$ cat config.mk
export PLATFORM = asap7
export DESIGN_NAME = sseg_scan_driver
export DESIGN_NICKNAME = d
export VERILOG_FILES = /design/src/rtl/sseg_pkg.sv /design/src/rtl/sseg_font_rom.sv /design/src/rtl/sseg_scan_driver.sv
export SDC_FILE = /design/constraint.sdc
export NUM_CORES = 1
export LEC_CHECK = 0
export BUFFER_PORTS_ARGS = -buffer_cell BUFx2_ASAP7_75t_R
export CORE_ASPECT_RATIO = 0.7
export CORE_UTILIZATION = 65
export CORNER = BC
export CTS_CLUSTER_SIZE = 16
export DETAILED_ROUTE_END_ITERATION = 16
export GPL_TIMING_DRIVEN = 0
export PLACE_DENSITY_LB_ADDON = 0.1
export SETUP_SLACK_MARGIN = 20.0
export SLEW_MARGIN = 20
export SYNTH_ARGS = -nofsm -noshare
export SYNTH_HDL_FRONTEND = slang
export SYNTH_SLANG_ARGS = --single-unit
export TNS_END_PERCENT = 50
$ cat constraint.sdc
# times in ps, capacitances in fF
create_clock -name clk -period 630 [get_ports clk]
set_input_delay 31.5 -clock clk [delete_from_list [all_inputs] [get_ports clk]]
set_output_delay 31.5 -clock clk [all_outputs]
set_load 1 [all_outputs]
$ cat src/rtl/sseg_pkg.sv
// Shared constants for the seven-segment scan driver: hex font table,
// segment width and the output polarity helper.
package sseg_pkg;

  localparam int SEG_W = 7;
  localparam int NIB_W = 4;

  // Active-high {g,f,e,d,c,b,a} patterns, entry n at bits [n*SEG_W +: SEG_W]
  localparam logic [16*SEG_W-1:0] HEX_FONT = {
    7'h71, 7'h79, 7'h5E, 7'h39, 7'h7C, 7'h77, 7'h6F, 7'h7F,
    7'h07, 7'h7D, 7'h6D, 7'h66, 7'h4F, 7'h5B, 7'h06, 7'h3F
  };

  function automatic logic [SEG_W-1:0] apply_seg_polarity(
    input logic [SEG_W-1:0] seg_hi,
    input logic             active_low
  );
    return active_low ? ~seg_hi : seg_hi;
  endfunction

endpackage

$ cat src/rtl/sseg_font_rom.sv
// Combinational hex nibble to active-high seven-segment pattern lookup.
module sseg_font_rom
  import sseg_pkg::*;
(
  input  logic [NIB_W-1:0] nibble,
  output logic [SEG_W-1:0] segments
);

  assign segments = HEX_FONT[nibble*SEG_W +: SEG_W];

endmodule

$ cat src/rtl/sseg_scan_driver.sv
// Time-multiplexed N-digit seven-segment driver with double-buffered display data.
// Optional SSEG_LEADING_ZERO_BLANK_EN: auto-blank digits above the highest non-zero nibble.
module sseg_scan_driver
  import sseg_pkg::*;
#(
  parameter int NUM_DIGITS     = 4,
  parameter int CLK_HZ         = 100_000_000,
  parameter int REFRESH_HZ     = 1000,
  parameter int GHOST_CYCLES   = 16,
  parameter bit AN_ACTIVE_LOW  = 1'b1,
  parameter bit SEG_ACTIVE_LOW = 1'b1
) (
  input  logic                        clk,
  input  logic                        reset_n,
  input  logic [NIB_W*NUM_DIGITS-1:0] value,
  input  logic [NUM_DIGITS-1:0]       dp_in,
  input  logic [NUM_DIGITS-1:0]       blank_in,
  input  logic                        load,
  output logic [SEG_W-1:0]            seg,
  output logic                        dp,
  output logic [NUM_DIGITS-1:0]       an,
  output logic                        frame_tick
);

  localparam int TICK_DIV = CLK_HZ / (REFRESH_HZ * NUM_DIGITS);
  localparam int CNT_W    = (TICK_DIV > 1) ? $clog2(TICK_DIV) : 1;
  localparam int IDX_W    = (NUM_DIGITS > 1) ? $clog2(NUM_DIGITS) : 1;
  localparam int VAL_W    = NIB_W * NUM_DIGITS;

  localparam logic [CNT_W-1:0] CNT_LAST    = CNT_W'(TICK_DIV - 1);
  localparam logic [CNT_W-1:0] GHOST_START = CNT_W'(GHOST_CYCLES);
  localparam logic [IDX_W-1:0] IDX_LAST    = IDX_W'(NUM_DIGITS - 1);

  logic [CNT_W-1:0]      cnt_reg;
  logic [IDX_W-1:0]      idx_reg;
  logic [VAL_W-1:0]      active_value_reg, pending_value_reg;
  logic [NUM_DIGITS-1:0] active_dp_reg, pending_dp_reg;
  logic [NUM_DIGITS-1:0] active_blank_reg, pending_blank_reg;
  logic                  pending_valid_reg;
  logic [SEG_W-1:0]      seg_reg;
  logic                  dp_reg;
  logic [NUM_DIGITS-1:0] an_reg;

  logic                  tick, wrap;
  logic [VAL_W-1:0]      commit_value;
  logic [NUM_DIGITS-1:0] commit_dp, commit_blank;
  logic [NIB_W-1:0]      value_nib [NUM_DIGITS];
  logic [NUM_DIGITS-1:0] digit_sel;
  logic [NIB_W-1:0]      cur_nib;
  logic [SEG_W-1:0]      font_seg;
  logic                  digit_lz;
  logic                  an_on;
  logic [NUM_DIGITS-1:0] an_next;
  logic [SEG_W-1:0]      seg_next;
  logic                  dp_next;

  assign tick       = (cnt_reg == CNT_LAST);
  assign wrap       = tick && (idx_reg == IDX_LAST);
  assign frame_tick = wrap;

  always_ff @(posedge clk or negedge reset_n) begin
    if (!reset_n) begin
      cnt_reg <= '0;
      idx_reg <= '0;
    end else begin
      cnt_reg <= tick ? '0 : cnt_reg + 1'b1;
      if (tick) begin
        idx_reg <= (idx_reg == IDX_LAST) ? '0 : idx_reg + 1'b1;
      end
    end
  end

  // A load coinciding with the wrap bypasses pending and goes straight to active
  assign commit_value = load ? value    : pending_value_reg;
  assign commit_dp    = load ? dp_in    : pending_dp_reg;
  assign commit_blank = load ? blank_in : pending_blank_reg;

`ifdef SSEG_LEADING_ZERO_BLANK_EN
  logic [NUM_DIGITS-1:0] active_lz_reg;
  logic [NUM_DIGITS-1:0] lz_next;
  logic                  lz_seen;

  always_comb begin
    lz_next = '0;
    lz_seen = 1'b0;
    for (int i = NUM_DIGITS - 1; i >= 1; i--) begin
      lz_seen    = lz_seen | (|commit_value[i*NIB_W +: NIB_W]);
      lz_next[i] = !lz_seen;
    end
  end

  assign digit_lz = active_lz_reg[idx_reg];
`else
  assign digit_lz = 1'b0;
`endif

  always_ff @(posedge clk or negedge reset_n) begin
    if (!reset_n) begin
      active_value_reg  <= '0;
      active_dp_reg     <= '0;
      active_blank_reg  <= '0;
      pending_value_reg <= '0;
      pending_dp_reg    <= '0;
      pending_blank_reg <= '0;
      pending_valid_reg <= 1'b0;
`ifdef SSEG_LEADING_ZERO_BLANK_EN
      active_lz_reg     <= '0;
`endif
    end else if (wrap) begin
      if (load || pending_valid_reg) begin
        active_value_reg <= commit_value;
        active_dp_reg    <= commit_dp;
        active_blank_reg <= commit_blank;
`ifdef SSEG_LEADING_ZERO_BLANK_EN
        active_lz_reg    <= lz_next;
`endif
      end
      pending_valid_reg <= 1'b0;
    end else if (load) begin
      pending_value_reg <= value;
      pending_dp_reg    <= dp_in;
      pending_blank_reg <= blank_in;
      pending_valid_reg <= 1'b1;
    end
  end

  for (genvar gi = 0; gi < NUM_DIGITS; gi++) begin : g_digit
    assign value_nib[gi] = active_value_reg[gi*NIB_W +: NIB_W];
    assign digit_sel[gi] = (idx_reg == IDX_W'(gi));
  end

  assign cur_nib = value_nib[idx_reg];

  sseg_font_rom u_font_rom (
    .nibble   (cur_nib),
    .segments (font_seg)
  );

  // Auto-blanked digits keep their anode on only to show a requested dp
  always_comb begin
    an_on    = (cnt_reg >= GHOST_START) && !active_blank_reg[idx_reg]
               && (!digit_lz || active_dp_reg[idx_reg]);
    an_next  = an_on ? digit_sel : '0;
    seg_next = (an_on && !digit_lz) ? font_seg : '0;
    dp_next  = an_on && active_dp_reg[idx_reg];
  end

  always_ff @(posedge clk or negedge reset_n) begin
    if (!reset_n) begin
      an_reg  <= {NUM_DIGITS{AN_ACTIVE_LOW}};
      seg_reg <= apply_seg_polarity('0, SEG_ACTIVE_LOW);
      dp_reg  <= SEG_ACTIVE_LOW;
    end else begin
      an_reg  <= an_next ^ {NUM_DIGITS{AN_ACTIVE_LOW}};
      seg_reg <= apply_seg_polarity(seg_next, SEG_ACTIVE_LOW);
      dp_reg  <= dp_next ^ SEG_ACTIVE_LOW;
    end
  end

  assign seg = seg_reg;
  assign dp  = dp_reg;
  assign an  = an_reg;

endmodule

==> results of run 1 <==
==> power by group <==
group	switching, mW	internal, mW	leakage, nW	total (mW)
clock network	0.0628	0.0599	1.33	0.123
registers	0.00845	0.159	9.35	0.167
logic	0.0317	0.0326	25.5	0.0644
==> routing by layer <==
layer | GRT usage, % | up-vias | part of all wire, %
M7 | 0 | - | 0
M6 | 0 | 0 | 0
M5 | 2.44 | 0 | 2.2
M4 | 3.77 | 23 | 13
M3 | 18.8 | 301 | 47
M2 | 25.3 | 2196 | 37
M1 | - | 1571 | -
==> cells by family (layout without fill, tap and decap cells) <==
group | after synthesis | after routing
simple gates | 146 | 146
fa+ha+maj | 1 | 1
compound gates | 111 | 111
buf+inv | 51 | 133
xor+xnor | 9 | 9
flops | 78 | 78
other cells | 1 | 78
==> how the worst min path moves through the flow <==
stage | depth (start not counted) | slack (ps) | to | startpoint
after floorplan | 0 | 6 | an[0] | reset_n
final | 2 | 5 | pending_blank_reg[2] | reset_n
after detailed placement | 1 | 45 | pending_blank_reg[2] | reset_n
after global routing | 2 | 4 | pending_value_reg[4] | reset_n
after CTS | 2 | 6 | pending_blank_reg[2] | reset_n
after global placement | 1 | 46 | cnt_reg[13] | cnt_reg[13]
==> final cells by class <==
| type | instances | area share [%] |
|---|---|---|
| sequential | 78 | 40.7 |
| multi-input combinational | 267 | 38.5 |
| timing repair buffer | 66 | 7.30 |
| tie | 78 | 4.69 |
| buffer | 24 | 2.59 |
| tap | 58 | 2.33 |
| clock buffer | 14 | 2.13 |
| inverter | 27 | 1.62 |
| clock inverter | 2 | 0.241 |
==> Yosys cell counts <==
master / count / share of area, %
TIEHIx1: 1 / 0.072
AND2x4: 1 / 0.24
OA21x2: 48 / 8.1
OA222x2: 1 / 0.29
BUFx2: 19 / 2.3
OAI21x1: 2 / 0.38
OR5x1: 5 / 0.96
XOR2x2: 6 / 1.6
OR3x1: 6 / 0.87
NOR2x1: 31 / 4.5
AO211x2: 7 / 2.7
OR4x2: 1 / 0.19
INVx1: 27 / 1.9
AND3x1: 7 / 1.0
XNOR2x1: 1 / 0.29
BUFx3: 4 / 0.58
AO21x1: 31 / 4.5
AOI21x1: 2 / 0.38
DFFASRHQNx1: 78 / 49
XNOR2x2: 2 / 0.53
OA211x2: 7 / 1.3
AND5x1: 1 / 0.19
AOI211x1: 6 / 1.7
AND4x1: 7 / 1.2
BUFx6f: 1 / 0.24
NAND2x1: 60 / 8.7
OR4x1: 1 / 0.17
AND2x2: 13 / 1.9
MAJx2: 1 / 0.22
OR3x4: 3 / 0.65
AO221x1: 4 / 0.96
NOR3x1: 1 / 0.26
AO31x2: 2 / 0.77
NAND3x1: 1 / 0.26
OR2x2: 8 / 1.2
AOI22x1: 1 / 0.24
==> stage by stage <==
| step | setup WS, ps | instance area, um2 | total power, mW |
|---|---|---|---|
| after floorplan | 411 | 64.0 | 0.215 |
| after global placement | 401 | 68.5 | 0.229 |
| after detailed placement | 400 | 69.2 | 0.231 |
| after CTS | 356 | 72.7 | 0.355 |
| after global routing | 350 | 72.7 | 0.365 |
| final | 358 | 72.7 | 0.354 |
==> flow_metrics.env, run 1 <==
export IMPL_path_delay_family="simple AND/OR/NAND/NOR gates"
export IMPL_wl_m3_um=501
export IMPL_path_buf_inv=2
export IMPL_synth_seq_area_share_pct=48.8
export IMPL_end_kind="primary output"
export IMPL_clk_pin_slew_worst_paths_ps=17
export IMPL_synthAdderAreaFrac_pct=0.216
export IMPL_worst_path_stages=6
export IMPL_die_area_um2=137
export IMPL_critPathCapture="frame_tick"
export IMPL_final_common_cell="BUFx2"
export IMPL_first_iter_violations=112
export IMPL_gp_congestion=0.540
export IMPL_rows=29
export IMPL_hold_viol=0
export IMPL_status="completed"
export IMPL_stdcell_count=614
export IMPL_finalCritPeriodShare_pct=43.2
export IMPL_max_freq_mhz=3670
export IMPL_synthSimpleGateAreaFrac_pct=22.1
export IMPL_finalWirelength_um=1060
export IMPL_wl_m2_um=393
export IMPL_r2r_cells=6
export IMPL_dpl_hpwl_um=774
export IMPL_post_route_util_pct=80.8
export IMPL_cp_common_cell="BUFx2"
export IMPL_critPathArrivalTime_ps=241
export IMPL_p_leak_nw=36.2
export IMPL_holdWs_ps=5.11
export IMPL_cp_slowest_cell="DFFASRHQNx1"
export IMPL_wl_m4_um=138
export IMPL_cp_start_kind="flip-flop"
export IMPL_cp_slowest_stage_delay_ps=57
export IMPL_numPortBuffers=39
export IMPL_placed_cells=573
export IMPL_cts_root_buffer="BUFx4"
export IMPL_path_cells="OR2x2, OR5x1, OR3x1, BUFx2, NOR2x1, BUFx2"
export IMPL_ys_ff_latch=78
export IMPL_vias_per_cell=6.66
export IMPL_yosys_warnings=1
export IMPL_grtUsageTotal_pct=10.1
export IMPL_synth_comb_area_leader="simple AND/OR/NAND/NOR gates"
export IMPL_firstDrtPassIters=4
export IMPL_worstReg2RegStart="cnt_reg[11]"
export IMPL_dr_total_vias=4091
export IMPL_area_growth_pct=19.9
export IMPL_pin_count=40
export IMPL_synth_compound_area_share_pct=21.4
export IMPL_power_density_mw_per_mm2=4870
export IMPL_reg2reg_slack_ps=394
export IMPL_vdd_drop_max_uv=1780
export IMPL_dieHeight_um=10.1
export IMPL_grt_max_degree=32
export IMPL_die_w_um=13.5
export IMPL_worst_slew_pin_slew_ps=82.7
export IMPL_mostFrequentLayoutCells="86 x BUFx2, 78 x DFFASRHQNx1, 78 x TIEHIx1"
export IMPL_grt_first_pass_wirelength_um=1750
export IMPL_multi_input_area_um2=28.0
export IMPL_postRouteAntennaNets=0
export IMPL_cts_made_buffers=9
export IMPL_clock_skew_ps=3.00
export IMPL_cts_buffer_depth=2
export IMPL_syn_instance_count=397
export IMPL_grt_setup_unrepaired="false"
export IMPL_synth_xor_area_share_pct=2.40
export IMPL_netlist_area_um2=60.6
export IMPL_cts_num_sinks=78
export IMPL_core_um2=90.1
export IMPL_clock_latency_ps=47
export IMPL_fin_tns_setup_ps=0
export IMPL_initial_core_util_pct=67.3
export IMPL_slew_limit_headroom_pct=74.2
export IMPL_critPathKind="reg2out"
export IMPL_cts_tree="done"
export IMPL_synth_distinct_cells=36
export IMPL_drv_cap=0
export IMPL_wl_per_cell_um=1.72
export IMPL_nets=578
export IMPL_postCtsSetupRepairBufs=0
export IMPL_finalCriticalPeriod_ps=272
export IMPL_fillCellCount=401
export IMPL_r2r_end="pending_value_reg[3]"
export IMPL_htree_levels=3
export IMPL_drc_errors=0
export IMPL_path_max_fanout=8
export IMPL_cp_required_ps=599
export IMPL_crit_path_start="cnt_reg[7]"
export IMPL_maxSlewViolCount=0
export IMPL_setup_viol_count_final=0
export IMPL_ff_latch_area_um2=29.6
export IMPL_n_antenna_cell=0
export IMPL_grt_overflow=0
export IMPL_grt_pass1_vias=3681
export IMPL_holdCritPathClass="in2async"
export IMPL_synth_area_per_cell_um2=0.153
export IMPL_final_layout_size_suffix_gt1_share_pct=37.1
export IMPL_ctsResizeCount=0
export IMPL_cts_hold_buf=25
Note: power is estimated with default switching activity, not from simulation.
==> run 2, diff against run 1 <==
- CORE_UTILIZATION: 65 -> 54
- clock period: 630 -> 240 ps (I/O delays scaled with it)
==> run 2 against run 1 <==
Net effect:
- non-clock buffer count increased by 50
- final area increased by 6.7%
- critical path type is now reg2reg
- worst hold slack got worse by 3.7 ps
- global-route usage decreased by 1.1 points
- critical path depth unchanged
- clock power increased to 3.1 times the previous value
- largest cell class unchanged
- count of clock-buffer cells in the layout increased by 1
==> flow_metrics.env, run 2 (same netlist as run 1, synthesis figures left out) <==
export IMPL_clock_latency_ps=48
export IMPL_setup_viol_count_final=0
export IMPL_first_iter_violations=67
export IMPL_finalWirelength_um=1140
export IMPL_m2_usage_pct=23.2
export IMPL_initial_core_util_pct=55.5
export IMPL_worst_slew_pin_slew_ps=96.9
export IMPL_finalCriticalPeriod_ps=220
export IMPL_use_m3_pct=16.7
export IMPL_die_w_um=14.7
export IMPL_final_layout_size_suffix_gt1_share_pct=42.6
export IMPL_dieHeight_um=10.9
export IMPL_slew_limit_headroom_pct=69.7
export IMPL_grtUsageTotal_pct=9.06
export IMPL_die_area_um2=159
export IMPL_path_max_fanout=10
export IMPL_mostFrequentLayoutCells="104 x BUFx2, 78 x DFFASRHQNx1, 78 x TIEHIx1"
export IMPL_cp_start_kind="flip-flop"
export IMPL_gp_congestion=0.543
export IMPL_p_leak_nw=41.5
export IMPL_end_kind="flip-flop"
export IMPL_clk_pin_slew_worst_paths_ps=18
export IMPL_n_antenna_cell=0
export IMPL_fin_tns_setup_ps=0
export IMPL_power_density_mw_per_mm2=12900
export IMPL_final_common_cell="BUFx2"
export IMPL_clock_skew_ps=3.30
export IMPL_max_freq_mhz=4550
export IMPL_power_mw=1.00
export IMPL_dr_total_vias=4307
export IMPL_finalCritPeriodShare_pct=91.5
export IMPL_firstDrtPassIters=3
export IMPL_dpl_hpwl_um=797
export IMPL_vdd_drop_max_uv=4430
export IMPL_core_um2=109
export IMPL_wl_per_cell_um=1.71
export IMPL_grt_busiest_layer="M2"
export IMPL_stdcell_count=670
export IMPL_hold_viol=0
export IMPL_htree_levels=3
export IMPL_cts_made_buffers=9
export IMPL_placed_cells=579
export IMPL_critPathArrivalTime_ps=253
export IMPL_cts_tree="done"
export IMPL_rows=32
export IMPL_status="completed"
export IMPL_grt_first_pass_wirelength_um=1880
export IMPL_holdWs_ps=1.45
export IMPL_drc_errors=0
export IMPL_numPortBuffers=39
export IMPL_postRouteAntennaNets=0
export IMPL_grt_pass1_vias=3861
export IMPL_grt_max_degree=33
export IMPL_holdCritPathClass="in2reg"
export IMPL_cts_num_sinks=78
export IMPL_vias_per_cell=6.43
export IMPL_pin_count=40
export IMPL_cts_buffer_depth=2
export IMPL_cts_root_buffer="BUFx4"
export IMPL_use_m4_pct=2.91
export IMPL_grt_setup_unrepaired="true"
export IMPL_nets=628
export IMPL_cp_required_ps=274
export IMPL_critPathKind="reg2reg"
export IMPL_maxSlewViolCount=0
export IMPL_area_growth_pct=27.9
export IMPL_drv_cap=0
export IMPL_grt_overflow=0
==> run 2: timing repair <==
item / CTS / global route
setup buffers: 8 / 14
pin swaps: 0 / 4
resized for setup: 5 / 8
hold endpoints to repair: 78 / 0
setup endpoints to repair: 48 / 41
hold buffers: 53 / 0
==> run 2: cell type report <==
type,instances,area (um2)
plain buffers,24,2.10
clock buffers,15,2.04
clock inverters,1,0.0729
fillers,582,31.6
inverters,27,1.20
multi-input cells,267,28.0
flip-flops and latches,78,29.6
well taps,64,1.87
tie cells,78,3.41
repair buffers,116,9.29
==> run 2: report_power, final <==
part	switching [mW]	internal [mW]	total [mW]
clock network	0.168	0.218	0.386
logic	0.0856	0.0935	0.179
registers	0.0218	0.416	0.438
==> run 2: layer usage <==
layer  wire length (um)  part of all wire (%)
M7                    0                     0
M6                    0                     0
M2                  462                    40
M4                  121                    11
M5                   22                   1.9
M3                  538                    47
==> run 2: worst max-delay path, cell delays in order (launching register included) <==
cell and delay (ps):
DFFASRHQNx1 52, BUFx3 26, OR2x2 25, OR5x1 43, BUFx3 27, NAND2x1 12, OA21x2 17
==> run 2: worst paths after layout <==
check | from | endpoint | slack, ps | cells after the start
max | idx_reg[0] | active_value_reg[1] | 20 | 6
min | blank_in[1] | pending_blank_reg[1] | 1 | 4
max reg2reg | idx_reg[0] | active_value_reg[1] | 20 | 6
min reg2reg | pending_valid_reg | pending_valid_reg | 47 | 2
max in group asynchronous | reset_n | seg[4] | 172 | 6
min in group asynchronous | reset_n | pending_blank_reg[2] | 8 | 5
==> run 2: metrics by stage <==
step | utilization (%) | cell area, um2 | setup slack, ps
floorplan | - | 64.0 | 20.5
global placement | 62.9 | 68.7 | 10.1
detailed placement | 63.5 | 69.4 | 8.92
CTS | 69.8 | 76.2 | 14.1
global route | 71.0 | 77.6 | 14.6
finish | 71.0 | 77.6 | 20.4
==> run 3, diff against run 2 <==
--- a/constraint.sdc
+++ b/constraint.sdc
@@ -4,2 +4,2 @@
 set_output_delay 12 -clock clk [all_outputs]
-set_load 1 [all_outputs]
+set_load 2 [all_outputs]
==> run 3 against run 2 <==
Net effect:
- clock skew is essentially flat
- combinational power is essentially flat
- via count shrank 0.19%
- die area is the same
- cell count is the same
- worst hold slack is essentially flat
- global-route usage is the same
- sequential share of layout area is the same
- register-to-register slack is essentially flat
- critical path depth is the same
- fmax shrank 0.35%
- first-iteration DRC count is the same
- critical path type is now reg2out
==> flow_metrics.env, run 3 (same netlist as run 1, synthesis figures left out) <==
export IMPL_status="completed"
export IMPL_p_leak_nw=41.5
export IMPL_grt_max_degree=33
export IMPL_cp_start_kind="flip-flop"
export IMPL_grt_setup_unrepaired="true"
export IMPL_dpl_hpwl_um=797
export IMPL_critPathKind="reg2out"
export IMPL_setup_viol_count_final=0
export IMPL_grt_overflow=0
export IMPL_vias_per_cell=6.42
export IMPL_final_layout_size_suffix_gt1_share_pct=42.6
export IMPL_nets=628
export IMPL_placed_cells=579
export IMPL_power_mw=1.00
export IMPL_mostFrequentLayoutCells="104 x BUFx2, 78 x DFFASRHQNx1, 78 x TIEHIx1"
export IMPL_max_freq_mhz=4540
export IMPL_drc_errors=0
export IMPL_pre_cts_slack_ps=8.92
export IMPL_fin_tns_setup_ps=0
export IMPL_grt_first_pass_wirelength_um=1880
export IMPL_cp_required_ps=228
export IMPL_maxSlewViolCount=0
export IMPL_cts_tree="done"
export IMPL_path_cells="OR2x2, OR5x1, OR3x1, BUFx6f, NOR2x2, BUFx3"
export IMPL_clock_skew_ps=3.29
export IMPL_first_iter_violations=67
export IMPL_firstDrtPassIters=3
export IMPL_slew_limit_headroom_pct=69.7
export IMPL_wl_per_cell_um=1.71
export IMPL_path_delay_family="simple AND/OR/NAND/NOR gates"
export IMPL_cp_slowest_stage_delay_ps=46
export IMPL_postRouteAntennaNets=0
export IMPL_min_from="blank_in[1]"
export IMPL_finalCritPeriodShare_pct=91.8
export IMPL_rows=32
export IMPL_core_um2=109
export IMPL_final_common_cell="BUFx2"
export IMPL_gp_congestion=0.543
export IMPL_clk_pin_slew_worst_paths_ps=19
export IMPL_drv_cap=0
export IMPL_crit_path_start="cnt_reg[8]"
export IMPL_htree_levels=3
export IMPL_critPathArrivalTime_ps=208
export IMPL_path_max_fanout=2
export IMPL_die_w_um=14.7
export IMPL_vdd_drop_max_uv=4430
export IMPL_stdcell_count=670
export IMPL_clock_latency_ps=48
export IMPL_numPortBuffers=39
export IMPL_cts_buffer_depth=2
export IMPL_end_kind="primary output"
export IMPL_worstReg2RegStart="idx_reg[0]"
export IMPL_reg2reg_slack_ps=21
export IMPL_cts_num_sinks=78
export IMPL_initial_core_util_pct=55.5
export IMPL_fillCellCount=582
export IMPL_cts_root_buffer="BUFx4"
export IMPL_area_growth_pct=27.9
export IMPL_path_buf_inv=2
export IMPL_n_antenna_cell=0
export IMPL_cp_slowest_cell="DFFASRHQNx1"
export IMPL_finalCriticalPeriod_ps=220
export IMPL_grt_pass1_vias=3861
export IMPL_cts_made_buffers=9
export IMPL_holdCritPathClass="in2reg"
export IMPL_power_density_mw_per_mm2=13000
export IMPL_dieHeight_um=10.9
export IMPL_dr_total_vias=4299
export IMPL_fin_ws_ps=19.6
export IMPL_finalWirelength_um=1140
export IMPL_die_area_um2=159
export IMPL_hold_viol=0
export IMPL_grtUsageTotal_pct=9.06
export IMPL_pin_count=40
export IMPL_worst_slew_pin_slew_ps=96.9
-- run 3: tightest hold or removal path, stage by stage --
cell	delay (ps)
BUFx2	10
BUFx2	13
BUFx2	12
OA21x2	15
-- run 3: repair_timing --
item,CTS,global route
endpoints found under the setup margin,48,41
endpoints found under the hold margin,78,0
resized for setup,6,7
pin swaps,0,4
setup buffers,8,14
hold buffers,53,0
-- run 3: power breakdown --
group          total [mW]  switching (mW)  internal, mW  leakage [nW]
combinational       0.180          0.0869        0.0935          30.4
sequential          0.438          0.0218         0.416          9.35
clock               0.386           0.168         0.218          1.77
-- run 3: final cells by class --
class / instances / area (um2) / share of cell area [%]
sequential: 78 / 29.6 / 38.1
multi-input combinational: 267 / 28.0 / 36.1
timing repair buffer: 116 / 9.29 / 12.0
tie: 78 / 3.41 / 4.40
buffer: 24 / 2.10 / 2.71
clock buffer: 15 / 2.04 / 2.63
tap: 64 / 1.87 / 2.41
inverter: 27 / 1.20 / 1.54
clock inverter: 1 / 0.0729 / 0.0940
-- run 3: final timing paths --
check,end,depth (start not counted)
max in group asynchronous,seg[4],6
max,frame_tick,6
min,pending_blank_reg[1],4
min in group asynchronous,pending_blank_reg[2],5
min reg2reg,pending_valid_reg,2
max reg2reg,active_value_reg[1],6
-- run 3: metrics by stage --
stage / util [%] / area [um2] / hold WS [ps]
global placement: 62.9 / 68.7 / 29.3
CTS: 69.8 / 76.2 / 1.00
global route: 71.0 / 77.6 / 0.279
detailed placement: 63.5 / 69.4 / 29.7
floorplan: - / 64.0 / -13.8
finish: 71.0 / 77.6 / 1.45
-- run 3: per-layer routing --
layer | track usage [%] | vias up | part of all wire, % | wire (um)
M1 | - | 1671 | - | -
M2 | 23.2 | 2362 | 40 | 459
M3 | 16.7 | 243 | 47 | 539
M4 | 2.91 | 23 | 11 | 123
M5 | 1.93 | 0 | 1.9 | 22
M6 | 0 | 0 | 0 | 0
M7 | 0 | - | 0 | 0
